This design was run with a modified .lib file in place of the original IHP SG13G2 PDK's. Gate delays, capacitances and power were changed (see the excerpt below), so these are not the results of the original IHP SG13G2. The PDK's .lef, .gds and wire RC files are unchanged.

## config.mk

```make
export PLATFORM = ihp-sg13g2
export DESIGN_NAME = uart_reg_cmd_ctrl
export DESIGN_NICKNAME = d
export VERILOG_FILES = /design/src/rtl/uart_reg_cmd_ctrl.sv
export SDC_FILE = /design/constraint.sdc
export NUM_CORES = 1
export LEC_CHECK = 0
export BUFFER_PORTS_ARGS = -buffer_cell sg13g2_buf_4
export CORE_ASPECT_RATIO = 0.5
export CORE_MARGIN = 24
export CORE_UTILIZATION = 35
export DETAILED_ROUTE_END_ITERATION = 12
export LIB_FILES = /design/modified/sg13g2_stdcell_typ_1p20V_25C.lib
export SYNTH_ARGS = -nofsm -noshare
export SYNTH_HDL_FRONTEND = slang
export SYNTH_SLANG_ARGS = --single-unit
```

## constraint.sdc

```tcl
create_clock -name clk -period 0.8 [get_ports clk]
set_input_delay 0.08 -clock clk [delete_from_list [all_inputs] [get_ports clk]]
set_output_delay 0.08 -clock clk [all_outputs]
set_load 0.05 [all_outputs]
```

## src/rtl/uart_reg_cmd_ctrl.sv

```systemverilog
// uart_reg_cmd_ctrl: byte-protocol command sequencer between uart_core and an
// 8-entry register bank. A command byte (bit7 write/read, bits[2:0] address,
// bits[6:3] zero) is followed by NB little-endian data bytes for writes. A write
// is answered with ACK_BYTE. A read streams NB bytes, LSB first. An illegal
// command byte is answered with NAK_BYTE.
//
// The TX_ACK / TX_NAK / TX_DATA states are the cycles in which the registered
// tx_valid pulse is visible on the port. Each byte is therefore launched on the
// edge that enters one of these states. This gives a NAK one cycle after the
// illegal byte and the first read byte two cycles after the command.
module uart_reg_cmd_ctrl #(
   parameter int          W_REG       = 32,
   parameter int          TIMEOUT_CYC = 100000,
   parameter logic [7:0]  ACK_BYTE    = 8'hA5,
   parameter logic [7:0]  NAK_BYTE    = 8'h5A
) (
   input  logic               clk,
   input  logic               rst,
   input  logic [7:0]         rx_byte,
   input  logic               rx_valid,
   output logic [7:0]         tx_byte,
   output logic               tx_valid,
   input  logic               tx_done,
   output logic [8*W_REG-1:0] regs_flat,
   output logic [7:0]         reg_wr_stb,
   output logic [7:0]         err_cnt
);

   localparam int NB = W_REG / 8;
   localparam int TW = $clog2(TIMEOUT_CYC + 1);
   localparam logic [TW-1:0] TIMER_LAST = TW'(TIMEOUT_CYC - 1);
   localparam logic [3:0]    CNT_LAST   = 4'(NB - 1);

   typedef enum logic [2:0] {
      IDLE, RX_DATA, COMMIT, RD_LOAD, TX_ACK, TX_NAK, TX_DATA, TX_WAIT
   } state_t;

   state_t                  state;
   logic [7:0][W_REG-1:0]   regs;
   logic [2:0]              addr;
   logic [3:0]              byte_cnt;
   logic [TW-1:0]           timer;
   logic [W_REG-1:0]        asm_word;
   logic [W_REG-1:0]        asm_next;
   logic [W_REG-1:0]        shreg;
   logic [3:0]              tx_left;
   logic                    err_evt;
   logic                    cmd_illegal;

   assign regs_flat   = regs;
   assign cmd_illegal = (rx_byte[6:3] != 4'd0);

   // Incoming byte lands in the top byte so that, after NB bytes, the first
   // byte received has been shifted down to bits [7:0].
   always_comb begin
      asm_next = (asm_word >> 8) | (W_REG'(rx_byte) << (W_REG - 8));
   end

   // One error event per cycle at most. Illegal command, timeout and dropped
   // byte are mutually exclusive by state.
   always_comb begin
      err_evt = 1'b0;
      case (state)
         IDLE:    err_evt = rx_valid && cmd_illegal;
         RX_DATA: err_evt = !rx_valid && (timer == TIMER_LAST);
         default: err_evt = rx_valid;
      endcase
   end

   // Main sequencer. It owns the register bank, the tx pulse and the error counter.
   always_ff @(posedge clk) begin
      if (rst) begin
         state      <= IDLE;
         regs       <= '0;
         addr       <= '0;
         byte_cnt   <= '0;
         timer      <= '0;
         asm_word   <= '0;
         shreg      <= '0;
         tx_left    <= '0;
         tx_byte    <= '0;
         tx_valid   <= 1'b0;
         reg_wr_stb <= '0;
         err_cnt    <= '0;
      end else begin
         reg_wr_stb <= '0;
         tx_valid   <= 1'b0;
         if (err_evt && (err_cnt != 8'hFF))
            err_cnt <= err_cnt + 8'd1;

         case (state)
            IDLE: begin
               if (rx_valid) begin
                  addr <= rx_byte[2:0];
                  if (cmd_illegal) begin
                     tx_valid <= 1'b1;
                     tx_byte  <= NAK_BYTE;
                     tx_left  <= '0;
                     state    <= TX_NAK;
                  end else if (rx_byte[7]) begin
                     byte_cnt <= '0;
                     timer    <= '0;
                     state    <= RX_DATA;
                  end else begin
                     state    <= RD_LOAD;
                  end
               end
            end

            RX_DATA: begin
               if (rx_valid) begin
                  timer    <= '0;
                  asm_word <= asm_next;
                  byte_cnt <= byte_cnt + 4'd1;
                  if (byte_cnt == CNT_LAST) begin
                     regs[addr]       <= asm_next;
                     reg_wr_stb[addr] <= 1'b1;
                     state            <= COMMIT;
                  end
               end else if (timer == TIMER_LAST) begin
                  state <= IDLE;
               end else begin
                  timer <= timer + TW'(1);
               end
            end

            // reg_wr_stb is visible during this cycle. Launch the ACK next.
            COMMIT: begin
               tx_valid <= 1'b1;
               tx_byte  <= ACK_BYTE;
               tx_left  <= '0;
               state    <= TX_ACK;
            end

            // Snapshot the register. Nothing can write the bank until the
            // whole stream has gone out.
            RD_LOAD: begin
               tx_valid <= 1'b1;
               tx_byte  <= regs[addr][7:0];
               shreg    <= regs[addr] >> 8;
               tx_left  <= CNT_LAST;
               state    <= TX_DATA;
            end

            TX_ACK, TX_NAK, TX_DATA: begin
               state <= TX_WAIT;
            end

            // tx_done is honoured from the very first cycle in this state.
            TX_WAIT: begin
               if (tx_done) begin
                  if (tx_left != 4'd0) begin
                     tx_valid <= 1'b1;
                     tx_byte  <= shreg[7:0];
                     shreg    <= shreg >> 8;
                     tx_left  <= tx_left - 4'd1;
                     state    <= TX_DATA;
                  end else begin
                     state    <= IDLE;
                  end
               end
            end

            default: state <= IDLE;
         endcase
      end
   end

endmodule
```

## ihp-sg13g2_excerpts/config.mk

```make
# Some lines of ihp-sg13g2/config.mk
# A value set with ?= is a default, which the design's own settings replace.
export DONT_USE_CELLS += \
sg13g2_lgcp_1 \
sg13g2_sighold \
sg13g2_slgcp_1 \
sg13g2_dfrbp_2
export MIN_ROUTING_LAYER    ?= Metal2
export MAX_ROUTING_LAYER    ?= Metal5
```

## ihp-sg13g2_excerpts/tech.lef

```lef
# Some lines of ihp-sg13g2/lef/sg13g2_tech.lef
LAYER Metal1
  TYPE ROUTING ;
  DIRECTION HORIZONTAL ;
  PITCH 0.42 ;
  WIDTH 0.16 ;
END Metal1
LAYER Metal2
  TYPE ROUTING ;
  DIRECTION VERTICAL ;
  PITCH 0.48 ;
  WIDTH 0.20 ;
END Metal2
LAYER Metal3
  TYPE ROUTING ;
  DIRECTION HORIZONTAL ;
  PITCH 0.42 ;
  WIDTH 0.20 ;
END Metal3
LAYER Metal4
  TYPE ROUTING ;
  DIRECTION VERTICAL ;
  PITCH 0.48 ;
  WIDTH 0.20 ;
END Metal4
LAYER Metal5
  TYPE ROUTING ;
  DIRECTION HORIZONTAL ;
  PITCH 0.42 ;
  WIDTH 0.20 ;
END Metal5
# Some lines of ihp-sg13g2/lef/sg13g2_stdcell.lef
SITE CoreSite
  CLASS CORE ;
  SIZE 0.48 BY 3.78 ;
END CoreSite
```

## ihp-sg13g2_excerpts/setRC.tcl

```tcl
# Some lines of ihp-sg13g2/setRC.tcl
# Resistance in kohm and capacitance in pF, per um of wire. Final timing uses extracted values instead.
set_layer_rc -layer Metal2 -resistance 2.53519E-03 -capacitance 1.69121E-04
set_layer_rc -layer Metal3 -resistance 1.54329E-03 -capacitance 1.82832E-04
set_layer_rc -layer Metal4 -resistance 6.31424E-04 -capacitance 1.66454E-04
set_layer_rc -layer Metal5 -resistance 6.84051E-04 -capacitance 8.57431E-05
set_wire_rc -signal -resistance 2.07259E-03 -capacitance 1.73072E-04
set_wire_rc -clock -resistance 2.48603E-03 -capacitance 1.44812E-04
```

## ihp-sg13g2_excerpts/modified/cells.lib

```liberty
/* modified .lib: these are not the original PDK's values */
/* Excerpt of the modified library that the flow read. It holds, for a selection of cell families,
   the type with the most total area after synthesis of run 1. Some cells of the worst setup path
   after layout of run 1 are included. Some of that path's arcs have their delay table, with only
   the index points near the path's slews and loads. Of an arc's conditions, only those that set its
   delay on the path are kept. Further tables are examples, with their first few index points only.
   Other cells, attributes and tables are omitted. */
/* /design/modified/sg13g2_stdcell_typ_1p20V_25C.lib (modified) */
library (sg13g2_stdcell_typ_1p20V_25C) {
  delay_model : table_lookup;
  capacitive_load_unit (1,pf);
  leakage_power_unit : "1pW";
  time_unit : "1ns";
  voltage_unit : "1V";
  input_threshold_pct_fall : 50;
  input_threshold_pct_rise : 50;
  nom_voltage : 1.2;
  output_threshold_pct_fall : 50;
  output_threshold_pct_rise : 50;
  slew_lower_threshold_pct_fall : 20;
  slew_lower_threshold_pct_rise : 20;
  slew_upper_threshold_pct_fall : 80;
  slew_upper_threshold_pct_rise : 80;
  power_lut_template (POWER_7x7ds1) {
    variable_1 : input_transition_time;
    variable_2 : total_output_net_capacitance;
  }
  lu_table_template (TIMING_DELAY_7x7ds1) {
    variable_1 : input_net_transition;
    variable_2 : total_output_net_capacitance;
  }
  power_lut_template (passive_POWER_7x1ds1) {
    variable_1 : input_transition_time;
  }
  cell (sg13g2_a21oi_1) {
    area : 9.072;
    cell_leakage_power : 178.584;
    pin (Y) {
      direction : "output";
      function : "!((A1*A2)+B1)";
      timing () {
        related_pin : "A2";
        timing_sense : negative_unate;
        timing_type : combinational;
        cell_fall (TIMING_DELAY_7x7ds1) {
          index_1 ("0.0186, 0.0966, 0.174");
          index_2 ("0.001, 0.0234");
          values ( \
            "0.0236123, 0.0746512", \
            "0.0391636, 0.0948148", \
            "0.0493862, 0.112278" \
          );
        }
      }
      internal_power () {
        related_pin : "B1";
        rise_power (POWER_7x7ds1) {
          index_1 ("0.0186, 0.0966, 0.174");
          index_2 ("0.001, 0.0234, 0.039");
          values ( \
            "0.00302055, 0.00362321, 0.00356762", \
            "0.00294049, 0.00328801, 0.00335271", \
            "0.0031479, 0.00318491, 0.00326505" \
          );
        }
      }
    }
    pin (A1) {
      direction : "input";
      capacitance : 0.00256183;
    }
    pin (A2) {
      direction : "input";
      capacitance : 0.00259207;
    }
    pin (B1) {
      direction : "input";
      capacitance : 0.00244655;
    }
  }
  cell (sg13g2_and2_1) {
    area : 9.072;
    cell_leakage_power : 177.517;
    pin (X) {
      direction : "output";
      function : "(A*B)";
      timing () {
        related_pin : "A";
        timing_sense : positive_unate;
        timing_type : combinational;
        cell_rise (TIMING_DELAY_7x7ds1) {
          index_1 ("0.0186, 0.0966");
          index_2 ("0.001, 0.0234, 0.039");
          values ( \
            "0.0497231, 0.101311, 0.134089", \
            "0.0738654, 0.126184, 0.158904" \
          );
        }
      }
    }
    pin (A) {
      direction : "input";
      capacitance : 0.00274596;
    }
    pin (B) {
      direction : "input";
      capacitance : 0.00273901;
    }
  }
  cell (sg13g2_buf_1) {
    area : 7.2576;
    cell_leakage_power : 197.467;
    pin (X) {
      direction : "output";
      function : "A";
      timing () {
        related_pin : "A";
        timing_sense : positive_unate;
        timing_type : combinational;
        cell_rise (TIMING_DELAY_7x7ds1) {
          index_1 ("0.0186, 0.0966");
          index_2 ("0.001, 0.0234");
          values ( \
            "0.0318086, 0.0738016", \
            "0.0531036, 0.0955059" \
          );
        }
      }
    }
    pin (A) {
      direction : "input";
      capacitance : 0.00201442;
    }
  }
  cell (sg13g2_buf_4) {
    area : 14.5152;
    pin (X) {
      direction : "output";
      function : "A";
      timing () {
        related_pin : "A";
        timing_sense : positive_unate;
        timing_type : combinational;
        cell_fall (TIMING_DELAY_7x7ds1) {
          index_1 ("0.0186, 0.0966");
          index_2 ("0.001, 0.0936, 0.156");
          values ( \
            "0.0399645, 0.0810534, 0.103718", \
            "0.0639009, 0.105635, 0.1284" \
          );
        }
      }
    }
    pin (A) {
      direction : "input";
      capacitance : 0.00329491;
    }
  }
  cell (sg13g2_dfrbpq_1) {
    area : 48.9888;
    cell_leakage_power : 801.51;
    pin (Q) {
      direction : "output";
      function : "IQ";
      timing () {
        related_pin : "CLK";
        timing_sense : non_unate;
        timing_type : rising_edge;
        cell_rise (TIMING_DELAY_7x7ds1) {
          index_1 ("0.0186, 0.0966");
          index_2 ("0.001, 0.0234");
          values ( \
            "0.0890978, 0.126287", \
            "0.110513, 0.14803" \
          );
        }
      }
    }
    pin (CLK) {
      direction : "input";
      capacitance : 0.00254811;
      internal_power () {
        rise_power (passive_POWER_7x1ds1) {
          index_1 ("0.0186, 0.0966, 0.174");
          values ( \
            "0.0163493, 0.0157775, 0.0158166" \
          );
        }
      }
    }
    pin (D) {
      direction : "input";
      capacitance : 0.00130605;
    }
    pin (RESET_B) {
      direction : "input";
      capacitance : 0.00467973;
    }
    ff (IQ,IQN) {
      clear : "RESET_B'";
      clocked_on : "CLK";
      next_state : "D";
    }
  }
  cell (sg13g2_dlygate4sd3_1) {
    area : 16.3296;
    pin (X) {
      direction : "output";
      function : "A";
      timing () {
        related_pin : "A";
        timing_sense : positive_unate;
        timing_type : combinational;
        cell_fall (TIMING_DELAY_7x7ds1) {
          index_1 ("0.0186, 0.0966");
          index_2 ("0.001, 0.0234");
          values ( \
            "0.229715, 0.279713", \
            "0.257328, 0.307311" \
          );
        }
      }
    }
    pin (A) {
      direction : "input";
      capacitance : 0.00133656;
    }
  }
  cell (sg13g2_inv_1) {
    area : 5.4432;
    cell_leakage_power : 69.9336;
    pin (Y) {
      direction : "output";
      function : "!(A)";
      timing () {
        related_pin : "A";
        timing_sense : negative_unate;
        timing_type : combinational;
        cell_rise (TIMING_DELAY_7x7ds1) {
          index_1 ("0.0186, 0.0966");
          index_2 ("0.001, 0.0234");
          values ( \
            "0.0164518, 0.0679175", \
            "0.0318667, 0.101903" \
          );
        }
      }
    }
    pin (A) {
      direction : "input";
      capacitance : 0.00275275;
    }
  }
  cell (sg13g2_mux2_1) {
    area : 18.144;
    cell_leakage_power : 302.997;
    pin (X) {
      direction : "output";
      function : "(!S*A0)+(S*A1)";
      timing () {
        related_pin : "A0";
        timing_sense : positive_unate;
        timing_type : combinational;
        cell_rise (TIMING_DELAY_7x7ds1) {
          index_1 ("0.0186, 0.0966, 0.174");
          index_2 ("0.001, 0.0234, 0.039");
          values ( \
            "0.049768, 0.0942547, 0.122218", \
            "0.0721395, 0.116836, 0.14486", \
            "0.0873632, 0.132622, 0.160736" \
          );
        }
      }
    }
    pin (A0) {
      direction : "input";
      capacitance : 0.00319763;
    }
    pin (A1) {
      direction : "input";
      capacitance : 0.0033173;
    }
    pin (S) {
      direction : "input";
      capacitance : 0.00580786;
    }
  }
  cell (sg13g2_nand2_1) {
    area : 7.2576;
    cell_leakage_power : 188.49;
    pin (Y) {
      direction : "output";
      function : "!(A*B)";
      internal_power () {
        related_pin : "B";
        rise_power (POWER_7x7ds1) {
          index_1 ("0.0186, 0.0966, 0.174");
          index_2 ("0.001, 0.0234");
          values ( \
            "0.00241687, 0.00259967", \
            "0.00222786, 0.00243101", \
            "0.002372, 0.0023546" \
          );
        }
      }
    }
    pin (A) {
      direction : "input";
      capacitance : 0.00294365;
    }
    pin (B) {
      direction : "input";
      capacitance : 0.00303768;
    }
  }
  cell (sg13g2_nand4_1) {
    area : 10.8864;
    pin (Y) {
      direction : "output";
      function : "!(A*B*C*D)";
      timing () {
        related_pin : "D";
        timing_sense : negative_unate;
        timing_type : combinational;
        cell_fall (TIMING_DELAY_7x7ds1) {
          index_1 ("0.0186, 0.0966");
          index_2 ("0.001, 0.0234");
          values ( \
            "0.0472851, 0.148707", \
            "0.0620126, 0.165291" \
          );
        }
      }
    }
    pin (A) {
      direction : "input";
      capacitance : 0.00292845;
    }
    pin (B) {
      direction : "input";
      capacitance : 0.00307055;
    }
    pin (C) {
      direction : "input";
      capacitance : 0.00308965;
    }
    pin (D) {
      direction : "input";
      capacitance : 0.00305933;
    }
  }
  cell (sg13g2_nor2_1) {
    area : 7.2576;
    cell_leakage_power : 95.362;
    pin (Y) {
      direction : "output";
      function : "!(A+B)";
    }
    pin (A) {
      direction : "input";
      capacitance : 0.00301027;
    }
    pin (B) {
      direction : "input";
      capacitance : 0.00288987;
    }
  }
  cell (sg13g2_nor2_2) {
    area : 10.8864;
    pin (Y) {
      direction : "output";
      function : "!(A+B)";
      timing () {
        related_pin : "A";
        timing_sense : negative_unate;
        timing_type : combinational;
        cell_rise (TIMING_DELAY_7x7ds1) {
          index_1 ("0.0186, 0.0966, 0.174");
          index_2 ("0.001, 0.0234, 0.039");
          values ( \
            "0.0240307, 0.0647838, 0.0924516", \
            "0.0382641, 0.0835078, 0.111661", \
            "0.0455001, 0.0980453, 0.127841" \
          );
        }
      }
    }
    pin (A) {
      direction : "input";
      capacitance : 0.00574529;
    }
    pin (B) {
      direction : "input";
      capacitance : 0.00554828;
    }
  }
  cell (sg13g2_o21ai_1) {
    area : 9.072;
    cell_leakage_power : 155.767;
    pin (Y) {
      direction : "output";
      function : "!((A1+A2)*B1)";
      timing () {
        related_pin : "A1";
        timing_sense : negative_unate;
        timing_type : combinational;
        cell_rise (TIMING_DELAY_7x7ds1) {
          index_1 ("0.0186, 0.0966");
          index_2 ("0.001, 0.0234");
          values ( \
            "0.0454522, 0.152066", \
            "0.0648368, 0.174102" \
          );
        }
      }
    }
    pin (A1) {
      direction : "input";
      capacitance : 0.0028321;
    }
    pin (A2) {
      direction : "input";
      capacitance : 0.0028061;
    }
    pin (B1) {
      direction : "input";
      capacitance : 0.00269609;
    }
  }
  cell (sg13g2_or2_1) {
    area : 9.072;
    cell_leakage_power : 194.173;
    pin (X) {
      direction : "output";
      function : "(A+B)";
      timing () {
        related_pin : "A";
        timing_sense : positive_unate;
        timing_type : combinational;
        cell_rise (TIMING_DELAY_7x7ds1) {
          index_1 ("0.0186, 0.0966");
          index_2 ("0.001, 0.0234");
          values ( \
            "0.045657, 0.0990962", \
            "0.0757596, 0.129623" \
          );
        }
      }
    }
    pin (A) {
      direction : "input";
      capacitance : 0.00227125;
    }
    pin (B) {
      direction : "input";
      capacitance : 0.00211335;
    }
  }
  cell (sg13g2_tiehi) {
    area : 7.2576;
    cell_leakage_power : 91.7444;
    pin (L_HI) {
      direction : "output";
      function : "1";
    }
  }
  cell (sg13g2_xor2_1) {
    area : 14.5152;
    cell_leakage_power : 380.723;
    pin (X) {
      direction : "output";
      function : "(A^B)";
      timing () {
        related_pin : "B";
        timing_sense : positive_unate;
        timing_type : combinational;
        when : "!A";
        cell_fall (TIMING_DELAY_7x7ds1) {
          index_1 ("0.0186, 0.0966");
          index_2 ("0.001, 0.0234");
          values ( \
            "0.0591041, 0.103569", \
            "0.0818899, 0.12741" \
          );
        }
      }
    }
    pin (A) {
      direction : "input";
      capacitance : 0.00620489;
    }
    pin (B) {
      direction : "input";
      capacitance : 0.00554646;
    }
  }
}
```

# results with the modified .lib
### Use of the excerpt's cells after synthesis of run 1

Instances and area
* dfrbpq_1: count 360, area 17636.0 µm²
* nand2_1: count 530, area 3846.5 µm²
* a21oi_1: count 261, area 2367.8 µm²
* buf_1: count 99, area 718.5 µm²
* nor2_1: count 73, area 529.8 µm²
* buf_4: count 29, area 420.9 µm²
* mux2_1: count 22, area 399.2 µm²
* nand4_1: count 35, area 381.0 µm²
* o21ai_1: count 30, area 272.2 µm²
* and2_1: count 24, area 217.7 µm²
* xor2_1: count 11, area 159.7 µm²
* or2_1: count 11, area 99.8 µm²
* inv_1: count 10, area 54.4 µm²
* nor2_2: count 3, area 32.7 µm²
* tiehi: count 1, area 7.3 µm²
* types not in the excerpt (22): count 460, area 5816.2 µm²
* total: count 1959, area 32959.7 µm²

### Cell delays on the worst setup path of the routed design of run 1

Loads are pin plus wire capacitance. Wire resistance can move a delay away from a plain table lookup.

* path type: input to register
* arrival at the input port: 0.0800 ns

Arcs
* dlygate4sd3_1: timing arc A to X, edge in and out fall to fall, input wire delay 0.0000 ns, slew at the input 0.0001 ns, fanout 1, load capacitance 0.0051 pF, arc delay 0.2324 ns
* buf_4: timing arc A to X, edge in and out fall to fall, input wire delay 0.0000 ns, slew at the input 0.0273 ns, fanout 4, load capacitance 0.0275 pF, arc delay 0.0543 ns
* nor4_2: timing arc A to Y, edge in and out fall to rise, input wire delay 0.0004 ns, slew at the input 0.0222 ns, fanout 1, load capacitance 0.0050 pF, arc delay 0.0832 ns
* buf_2: timing arc A to X, edge in and out rise to rise, input wire delay 0.0000 ns, slew at the input 0.0631 ns, fanout 3, load capacitance 0.0260 pF, arc delay 0.0738 ns
* a21oi_1: timing arc A2 to Y, edge in and out rise to fall, input wire delay 0.0009 ns, slew at the input 0.0404 ns, fanout 2, load capacitance 0.0095 pF, arc delay 0.0479 ns
* nor2_2: timing arc A to Y, edge in and out fall to rise, input wire delay 0.0001 ns, slew at the input 0.0396 ns, fanout 2, load capacitance 0.0153 pF, arc delay 0.0545 ns
* buf_1: timing arc A to X, edge in and out rise to rise, input wire delay 0.0002 ns, slew at the input 0.0495 ns, fanout 4, load capacitance 0.0186 pF, arc delay 0.0732 ns
* nand4_1: timing arc D to Y, edge in and out rise to fall, input wire delay 0.0003 ns, slew at the input 0.0534 ns, fanout 1, load capacitance 0.0091 pF, arc delay 0.0906 ns
* xor2_1: timing arc B to X, edge in and out fall to fall, input wire delay 0.0001 ns, slew at the input 0.0758 ns, fanout 1, load capacitance 0.0038 pF, arc delay 0.0815 ns
* nor2_1: timing arc B to Y, edge in and out fall to rise, input wire delay 0.0000 ns, slew at the input 0.0380 ns, fanout 1, load capacitance 0.0026 pF, arc delay 0.0310 ns

* arrival time: 0.9044 ns
* data required time: 0.8986 ns
* setup slack: -0.0058 ns

# results with the modified .lib
==> impl_metrics.yaml, run 1 <==
run_status:
  outcome: "complete, but fails checks"
  violations: "negative setup slack"
run:
  maxCapViolCount: 0
sta:
  slew_viol_final: 0
  drv_fanout: 0
  skew_ns: 0.003958
  fin_crit_ns: 0.8058
  worst_pin_slew_ns: 0.2246
  max_clock_freq_ghz: 1.241
  relSlewSlack_pct: 91.04
  fin_tns_setup_ns: -0.005848
  fin_ws_ns: -0.005848
  period_share_pct: 100.7
  finalSetupViolCount: 1
  finalHoldViolations: 0
finish:
  area_growth_pct: 35.04
  drive_gt1_share_pct: 24.72
  fillers: 5344
  multi_input_area_mm2: 0.01284
  regArea_mm2: 0.01765
  antennaDiodeCount: 0
  layout.nets: 2843
clock_network:
  clk_latency_ns: 0.16
  htree_levels: 3
  path_clk_slew_ns: 0.02
  cts_buffer_depth: 3
  cts_tree: "built"
  clkSinkCount: 360
  cts_root_buf: "buf_16"
  numCtsBuffers: 54
synth:
  synth_common_cells: "nand2_1 (530), dfrbpq_1 (360), a21oi_1 (261)"
  synthCells: 1959
  ys.flop_type: "dfrbpq_1"
  synth-seq-cells: 360
  ys_types: 37
  yosys.area.top_type: "dfrbpq_1"
  yosys_warnings: 1
  yosys-top-cells-area: "dfrbpq_1 (54%), nand2_1 (12%), a21oi_1 (7.2%), a22oi_1 (3.8%), a21oi_2 (2.6%)"
  synth_area_mm2: 0.03296
  yosysSeqAreaShare_pct: 53.51
  yosys.area.top_type_share_pct: 53.51
  syn_avg_cell_area_um2: 16.83
  synth_most_common_cell: "nand2_1"
global_route:
  grt_pass1_wl_um: 141500
  overflow: 0
  antenna_found_initial: 0
  grt_pass1_vias: 16667
  grt_max_degree: 9
  grt_use_total_pct: 9.872
worst_setup_path:
  rrSetupSlack_ns: 0.02
  path_class: "input pin to flop"
  critPathSlowestCell: "dlygate4sd3_1"
  path_max_fanout: 4
  endpoint_kind: "flop"
  cp-start-kind: "input pin"
  required_ns: 0.90
  slowest_delay_ns: 0.23
  path_cells: "dlygate4sd3_1 > buf_4 > nor4_2 > buf_2 > a21oi_1 > nor2_2 > buf_1 > nand4_1 > xor2_1 > nor2_1"
  worst_ep_arrival_time_ns: 0.90
  path_buf_inv: 4
  cp_top_family: "buffers and inverters"
floorplan:
  taps: 0
  chipHeight_um: 265.0
  initial_core_util_pct: 35.89
  ios: 293
  die_x_um: 482.0
  dieArea_mm2: 0.1277
  coreArea_mm2: 0.09185
  row_count: 56
routing:
  routed_via_density: 5.910
  drtAntennaViolNets: 0
  drt_wl_total_um: 99870
  drt_iter0_markers: 1039
  drtPass1Iterations: 5
  wl_per_cell_um: 35.27
  drcViolationCount: 0
  vias: 16737
placed_design:
  io_buffers: 292
  place_ws_ns: -0.01898
  dpl.hpwl_um: 81020
  gp_congestion: 0.5102
worst_hold_path:
  min_path_type: "input pin to flop"
power_and_ir_drop:
  ir_worst_vdd_v: 0.05447
  p_leak_nw: 5241
  totalPowerFinal_mw: 56.13
  power_density_mw_per_mm2: 1261
[path summary, 6_finish.rpt]
kind              cells after the start       start            to
setup / recovery                     10  rx_byte[6]      timer[3]
setup reg to reg                      8     addr[0]    tx_byte[7]
hold reg to reg                       2  tx_left[3]    tx_left[3]
hold / removal                        3  rx_byte[1]  asm_word[25]
[registers in the layout (all words and copies together) (netlist names)]
name / flops
addr: 3
state: 3
tx_byte: 8
shreg: 24
err_cnt: 8
tx_valid: 1
tx_left: 4
byte_cnt: 4
reg_wr_stb: 8
regs_flat: 256
asm_word: 24
timer: 17
[final cells by class]
class | count | share of cell area (%)
multi-input combinational | 1385 | 28.84
timing repair buffer | 660 | 19.72
tie | 360 | 5.869
sequential | 360 | 39.64
inverter | 10 | 0.1223
clock buffer | 57 | 5.808
[worst reg2reg max path, stage by stage, from the launching register on]
cell and delay (ns):
dfrbpq_2 0.12, buf_8 0.05, nor2b_1 0.03, and2_1 0.08, buf_4 0.07, a22oi_1 0.05, nand4_1 0.16, a221oi_1 0.12
nor3_1 0.03
[repair_timing]
action | 4_1_cts | 5_1_grt
endpoints found under the setup margin | 33 | 116
pin swaps | 2 | 13
setup buffers | 0 | 11
hold buffers | 6 | 0
resized for setup | 4 | 33
endpoints found under the hold margin | 8 | 0
[power by group]
group / switching (mW) / internal, mW / total, mW
clock network: 5.23 / 11.2 / 16.5
logic: 1.75 / 1.13 / 2.87
registers: 0.146 / 36.6 / 36.8
total: 7.13 / 49.0 / 56.1
[per-stage QoR]
stage	util (%)	cells	hold WS [ns]	area (um^2)
6_report	48.46	2832	0.04504	44510
5_1_grt	48.46	2832	0.009678	44510
4_1_cts	48.22	2821	0.0003302	44290
3_5_place_dp	45.29	2758	0.1460	41600
3_3_place_gp	45.28	2757	0.1437	41590
2_1_floorplan	-	2318	0.1365	35570
[cells by family (layout without fill, tap and decap cells)]
group | Yosys count | after routing | share of synthesized area [%]
AO/OA/AOI/OAI | 485 | 485 | 15.25
XOR/XNOR | 16 | 16 | 0.7046
buffers and inverters | 213 | 727 | 7.668
flip-flops | 360 | 360 | 53.51
multiplexers | 25 | 25 | 1.558
other | 1 | 360 | 0.02202
AND/OR/NAND/NOR | 859 | 859 | 21.29
[routing by layer]
layer / track usage, % / wire, um / up-vias
Metal5: 0.04247 / 175 / -
Metal4: 0.07617 / 3397 / 10
Metal3: 15.69 / 43220 / 478
Metal2: 24.59 / 53080 / 7921
Metal1: - / - / 8328
[cells in the final DEF (no fill, tap or decap), types with 7 or more instances in the layout]
cell type  synthesis  routed
nand2_1          530     529
tiehi              1     360
dfrbpq_1         360     355
buf_4             29     333
a21oi_1          261     260
buf_1             99     165
a22oi_1          115     115
buf_8             30      85
nor2_1            73      72
buf_2             39      71
nand2_2           69      70
a21oi_2           60      61
buf_16             6      57
nand4_1           35      35
o21ai_1           30      30
nand3_1           28      28
nand2b_1          24      24
mux2_1            22      22
nor3_1            21      20
and2_1            24      17
nor2b_1           15      15
a221oi_1          15      15
or2_1             11      11
xor2_1            11      11
inv_1             10      10
and2_2             0       7
Power figures use the tool's default switching activity.
==> inputs of run 2 (changes only) <==
--- a/config.mk
+++ b/config.mk
@@ -11,6 +11,8 @@
 export CORE_UTILIZATION = 35
 export DETAILED_ROUTE_END_ITERATION = 12
 export LIB_FILES = /design/modified/sg13g2_stdcell_typ_1p20V_25C.lib
+export PLACE_DENSITY_LB_ADDON = 0.05
+export REMOVE_ABC_BUFFERS = 1
 export SYNTH_ARGS = -nofsm -noshare
 export SYNTH_HDL_FRONTEND = slang
 export SYNTH_SLANG_ARGS = --single-unit
# results with the modified .lib
==> run 2 against run 1 <==
Against the previous run:
- the run now ends clean
- die area unchanged
- clock skew rose by 0.0024 ns
- setup slack better by 0.0094 ns
- clock power hardly changed
- non-clock buffer count rose by 42
- cell count up 1.5%
- via count down 2.8%
- routed wire length grew 4.1%
- design area rose by 1.9%
- maximum frequency up 1.2%
- first-iteration DRC count down 17%
- critical path depth stayed put
- critical path type is now flop to flop
- largest cell class unchanged
==> impl_metrics.yaml, run 2 (synthesis gave the netlist of run 1 again) <==
run_status:
  outcome: "finished clean"
worst_setup_path:
  critPathSlowestCell: "nand4_1"
  endpoint: "shreg[16]"
  setup.worst_path.start: "addr[0]"
  path_cells: "buf_8 > nor2b_1 > and2_2 > buf_8 > buf_4 > a22oi_1 > nand4_1 > buf_4 > a22oi_1 > nor2_1"
  cp-start-kind: "flop"
  rrSetupSlack_ns: 0.004
  worst_ep_arrival_time_ns: 0.89
  crit_cells: 10
  path_class: "flop to flop"
  path_max_fanout: 8
  endpoint_kind: "flop"
  r2r_start: "addr[0]"
  slowest_delay_ns: 0.17
  path_buf_inv: 4
  required_ns: 0.90
  timing.rr.end: "shreg[16]"
  cp_top_family: "simple AND/OR/NAND/NOR gates"
  reg2reg_depth: 10
floorplan:
  initial_core_util_pct: 35.89
  ios: 293
  dieArea_mm2: 0.1277
  row_count: 56
  coreArea_mm2: 0.09185
  taps: 0
  die_x_um: 482.0
  chipHeight_um: 265.0
clock_network:
  cts_tree: "built"
  htree_levels: 3
  numCtsBuffers: 54
  clkSinkCount: 360
  cts_buffer_depth: 3
  path_clk_slew_ns: 0.02
  cts_root_buf: "buf_16"
  clk_latency_ns: 0.17
finish:
  layout.nets: 2885
  final_common_cell: "nand2_1"
  drive_gt1_share_pct: 25.85
  largest_reg_flops: 256
  final_cell_mix: "nand2_1 (515), tiehi (360), dfrbpq_1 (353)"
  area_growth_pct: 37.55
  antennaDiodeCount: 0
  fillers: 5339
  final_util_pct: 49.36
global_route:
  overflow: 0
  grt_busiest_layer: "Metal2"
  use_metal2_pct: 23.74
  antenna_found_initial: 0
  grt_max_degree: 9
  grt_use_total_pct: 10.31
  grt_pass1_wl_um: 145300
  metal4_usage_pct: 0
  grt_pass1_vias: 16602
  grtUsagemetal3_pct: 17.99
power_and_ir_drop:
  p_leak_nw: 5177
  power_density_mw_per_mm2: 1249
  ir_worst_vdd_v: 0.02584
  totalPowerFinal_mw: 56.64
routing:
  wl_metal4_um: 1692
  wl_metal3_um: 48900
  drt_iter0_markers: 867
  drtPass1Iterations: 5
  wl_metal2_um: 53280
  vias: 16261
  routed_via_density: 5.658
  drcViolationCount: 0
  wl_per_cell_um: 36.18
  drt_wl_total_um: 104000
  drtAntennaViolNets: 0
sta:
  worst_pin_slew_ns: 0.2028
  slew_viol_final: 0
  finalHoldViolations: 0
  fin_crit_ns: 0.7964
  relSlewSlack_pct: 91.91
  skew_ns: 0.006360
  max_clock_freq_ghz: 1.256
  drv_fanout: 0
  finalSetupViolCount: 0
  period_share_pct: 99.55
  rsz0062_at_grt: "yes"
placed_design:
  dpl.hpwl_um: 83010
  gp_congestion: 0.4872
  io_buffers: 292
worst_hold_path:
  min_path_type: "input pin to flop"
run:
  maxCapViolCount: 0
[run 2: cell types whose count changed in the layout (fill, tap and decap cells not counted), moves of 4 or more]
cell	before	now
buf_2	71	67
buf_16	57	66
buf_1	165	200
nand2_1	529	515
a21oi_2	61	76
nand2_2	70	84
a21oi_1	260	245
[run 2: final cells by class]
class | count | area, um^2 | share of cell area [%]
repair buffers | 702 | 9440 | 20.82
tie cells | 360 | 2613 | 5.762
multi-input cells | 1385 | 13000 | 28.67
inverters | 10 | 56.25 | 0.1240
flip-flops and latches | 360 | 17650 | 38.92
clock buffers | 57 | 2586 | 5.702
[run 2: per-stage QoR]
stage	setup WS [ns]	std cells	area [um^2]	hold slack, ns	TNS, ns
3_3_place_gp	-0.1419	2776	41760	0.1463	-5.597
4_1_cts	0.001074	2842	44520	0.06153	0
5_1_grt	-0.02263	2874	45340	0.08302	-0.2551
6_report	0.003567	2874	45340	0.1045	0
3_5_place_dp	-0.1317	2777	41770	0.1474	-5.114
2_1_floorplan	-0.4993	2115	33100	0.1073	-101.19
[run 2: routing by layer]
layer / part of all wire [%] / vias to the layer above
Metal3: 47 / 264
Metal5: 0.10 / -
Metal4: 1.6 / 7
Metal1: - / 8415
Metal2: 51 / 7575
[run 2: worst min-delay path by stage]
stage / cells after the start / slack, ns / start / to
2_1_floorplan: 1 / 0.11 / rst / regs_flat[129]
3_3_place_gp: 2 / 0.15 / tx_left[3] / tx_left[3]
6_report: 4 / 0.10 / tx_done / state[0]
5_1_grt: 4 / 0.08 / tx_done / state[0]
4_1_cts: 4 / 0.06 / tx_done / state[0]
3_5_place_dp: 2 / 0.15 / tx_left[3] / tx_left[3]
[run 2: worst min-delay path, delay by kind of cell]
family          cells  cell delay [ns]
compound gates      2             0.06
buf+inv             1             0.05
simple gates        1             0.05
[run 2: timing repair]
action	in CTS	in global routing
hold endpoints to repair	12	0
gates resized for setup	13	89
pin swaps	6	41
hold buffers	8	0
setup buffers	0	33
setup endpoints to repair	70	150
[run 2: power by group]
group | total [mW] | internal, mW | switching [mW]
sequential | 36.8 | 36.6 | 0.156
combinational | 3.22 | 1.36 | 1.87
clock | 16.6 | 11.2 | 5.38
==> inputs of run 3 (changes only) <==
--- a/config.mk
+++ b/config.mk
@@ -12,7 +12,6 @@
 export DETAILED_ROUTE_END_ITERATION = 12
 export LIB_FILES = /design/modified/sg13g2_stdcell_typ_1p20V_25C.lib
 export PLACE_DENSITY_LB_ADDON = 0.05
-export REMOVE_ABC_BUFFERS = 1
 export SYNTH_ARGS = -nofsm -noshare
 export SYNTH_HDL_FRONTEND = slang
 export SYNTH_SLANG_ARGS = --single-unit
# results with the modified .lib
==> run 3 against run 2 <==
Against the previous run:
- the run now ends with negative setup slack unresolved
- total power down 0.18%
- global-route usage up 0.054 points
- sequential share of layout area grew 0.060 points
- routed wire length increased by 0.15%
- combinational power fell by 4%
- utilization shrank 0.091 points
- cell count down 0.73%
- clock power about the same
- maximum frequency fell by 0.73%
- non-clock buffer count down 21
==> impl_metrics.yaml, run 3 (synthesis gave the netlist of run 1 again) <==
sta:
  finalSetupViolCount: 1
  skew_ns: 0.006282
  fin_crit_ns: 0.8023
  max_clock_freq_ghz: 1.246
  relSlewSlack_pct: 91.46
  holdWs_ns: 0.05925
  finalHoldViolations: 0
  fin_ws_ns: -0.002298
  fin_tns_setup_ns: -0.002298
  rsz0062_at_grt: "yes"
  drv_fanout: 0
  slew_viol_final: 0
  worst_pin_slew_ns: 0.2142
  period_share_pct: 100.3
power_and_ir_drop:
  ir_worst_vdd_v: 0.06119
  totalPowerFinal_mw: 56.54
  p_leak_nw: 5188
  power_density_mw_per_mm2: 1249
routing:
  wl_metal4_um: 1451
  drtAntennaViolNets: 0
  drt_wl_total_um: 104100
  top_layer: "Metal5"
  drtPass1Iterations: 4
  vias: 16228
  routed_via_density: 5.688
  wl_metal3_um: 50610
  wl_per_cell_um: 36.50
  drcViolationCount: 0
  drt_iter0_markers: 811
  wl_metal2_um: 51900
floorplan:
  coreArea_mm2: 0.09185
  ios: 293
  die_x_um: 482.0
  dieArea_mm2: 0.1277
  taps: 0
  chipHeight_um: 265.0
  row_count: 56
  initial_core_util_pct: 35.89
clock_network:
  clk_latency_ns: 0.17
  numCtsBuffers: 54
  cts_root_buf: "buf_16"
  path_clk_slew_ns: 0.02
  clkSinkCount: 360
  htree_levels: 3
  cts_buffer_depth: 3
  cts_tree: "built"
finish:
  multi_input_area_mm2: 0.01298
  fillers: 5335
  drive_gt1_share_pct: 25.69
  final_common_cell: "nand2_1"
  area_growth_pct: 37.30
  largest_reg_flops: 256
  regArea_mm2: 0.01764
  antennaDiodeCount: 0
  final_cell_mix: "nand2_1 (514), tiehi (360), dfrbpq_1 (356)"
  layout.nets: 2864
worst_setup_path:
  required_ns: 0.90
  cp-start-kind: "flop"
  critPathSlowestCell: "a221oi_1"
  path_class: "flop to flop"
  worst_ep_arrival_time_ns: 0.90
  cp_top_family: "compound AO/OA/AOI/OAI gates"
  path_buf_inv: 3
  path_max_fanout: 8
  slowest_delay_ns: 0.19
  cpMostUsedCell: "buf_8"
  endpoint_kind: "flop"
  path_cells: "buf_8 > and2_2 > buf_8 > buf_16 > a22oi_1 > nand4_1 > a221oi_1 > nor3_1"
global_route:
  grt_pass1_wl_um: 145700
  overflow: 0
  grt_pass1_vias: 16779
  antenna_found_initial: 0
  grt_max_degree: 9
  grt_use_total_pct: 10.36
run_status:
  outcome: "complete, but fails checks"
  violations: "negative setup slack"
placed_design:
  dpl.hpwl_um: 83890
  io_buffers: 292
  gp_congestion: 0.4989
worst_hold_path:
  min_path_type: "input pin to flop"
run:
  maxCapViolCount: 0
run 3: cell count changes in the layout (fill, tap and decap cells not counted), sizes merged:
cell / previous run / this run
dlygate4sd3: 5 / 8
buf: 751 / 730
dlygate4sd2: 3 / 0
run 3: final timing paths:
| path | slack, ns | startpoint | depth (start not counted) | to |
|---|---|---|---|---|
| hold reg to reg | 0.14 | tx_left[3] | 2 | tx_left[3] |
| setup reg to reg | -0.002 | addr[1] | 8 | tx_byte[2] |
| setup / recovery | -0.002 | addr[1] | 8 | tx_byte[2] |
| hold / removal | 0.06 | rst | 3 | regs_flat[62] |
run 3: where the power goes:
part	total, mW	switching [mW]	internal, mW
clock network	16.6	5.40	11.2
logic	3.10	1.89	1.21
registers	36.8	0.168	36.6
run 3: stage by stage:
step	utilization (%)	std cells	worst slack, ns	instance area (um^2)
floorplan	-	2318	0.02334	35570
global placement	45.45	2765	-0.05612	41740
detailed placement	45.45	2765	-0.05459	41740
CTS	48.48	2831	0.0006242	44530
global route	49.27	2853	-0.02378	45260
finish	49.27	2853	-0.002298	45260
run 3: worst reg2reg max path, delay by kind of cell (launching register included):
family	cells	stage delay [ns]
DFF	1	0.13
and+or+nand+nor	3	0.21
buffers and inverters	3	0.14
AOI/OAI and AO/OA	2	0.25
run 3: cell type report:
type | count | area share, %
clock buffer | 57 | 5.713
inverter | 10 | 0.1243
multi-input combinational | 1385 | 28.68
sequential | 360 | 38.98
tie | 360 | 5.773
timing repair buffer | 681 | 20.73
run 3: metal layers:
layer   up-vias  GRT usage, %
Metal5        -       0.05043
Metal4        7       0.05630
Metal3      221         18.66
Metal2     7616         23.06
Metal1     8384             -
run 3: timing repair:
item | CTS | global route
setup buffers | 1 | 23
pin swaps | 7 | 31
endpoints found under the setup margin | 15 | 97
hold buffers | 8 | 0
hold endpoints to repair | 24 | 0
gates resized for setup | 13 | 85
gates cloned | 0 | 0
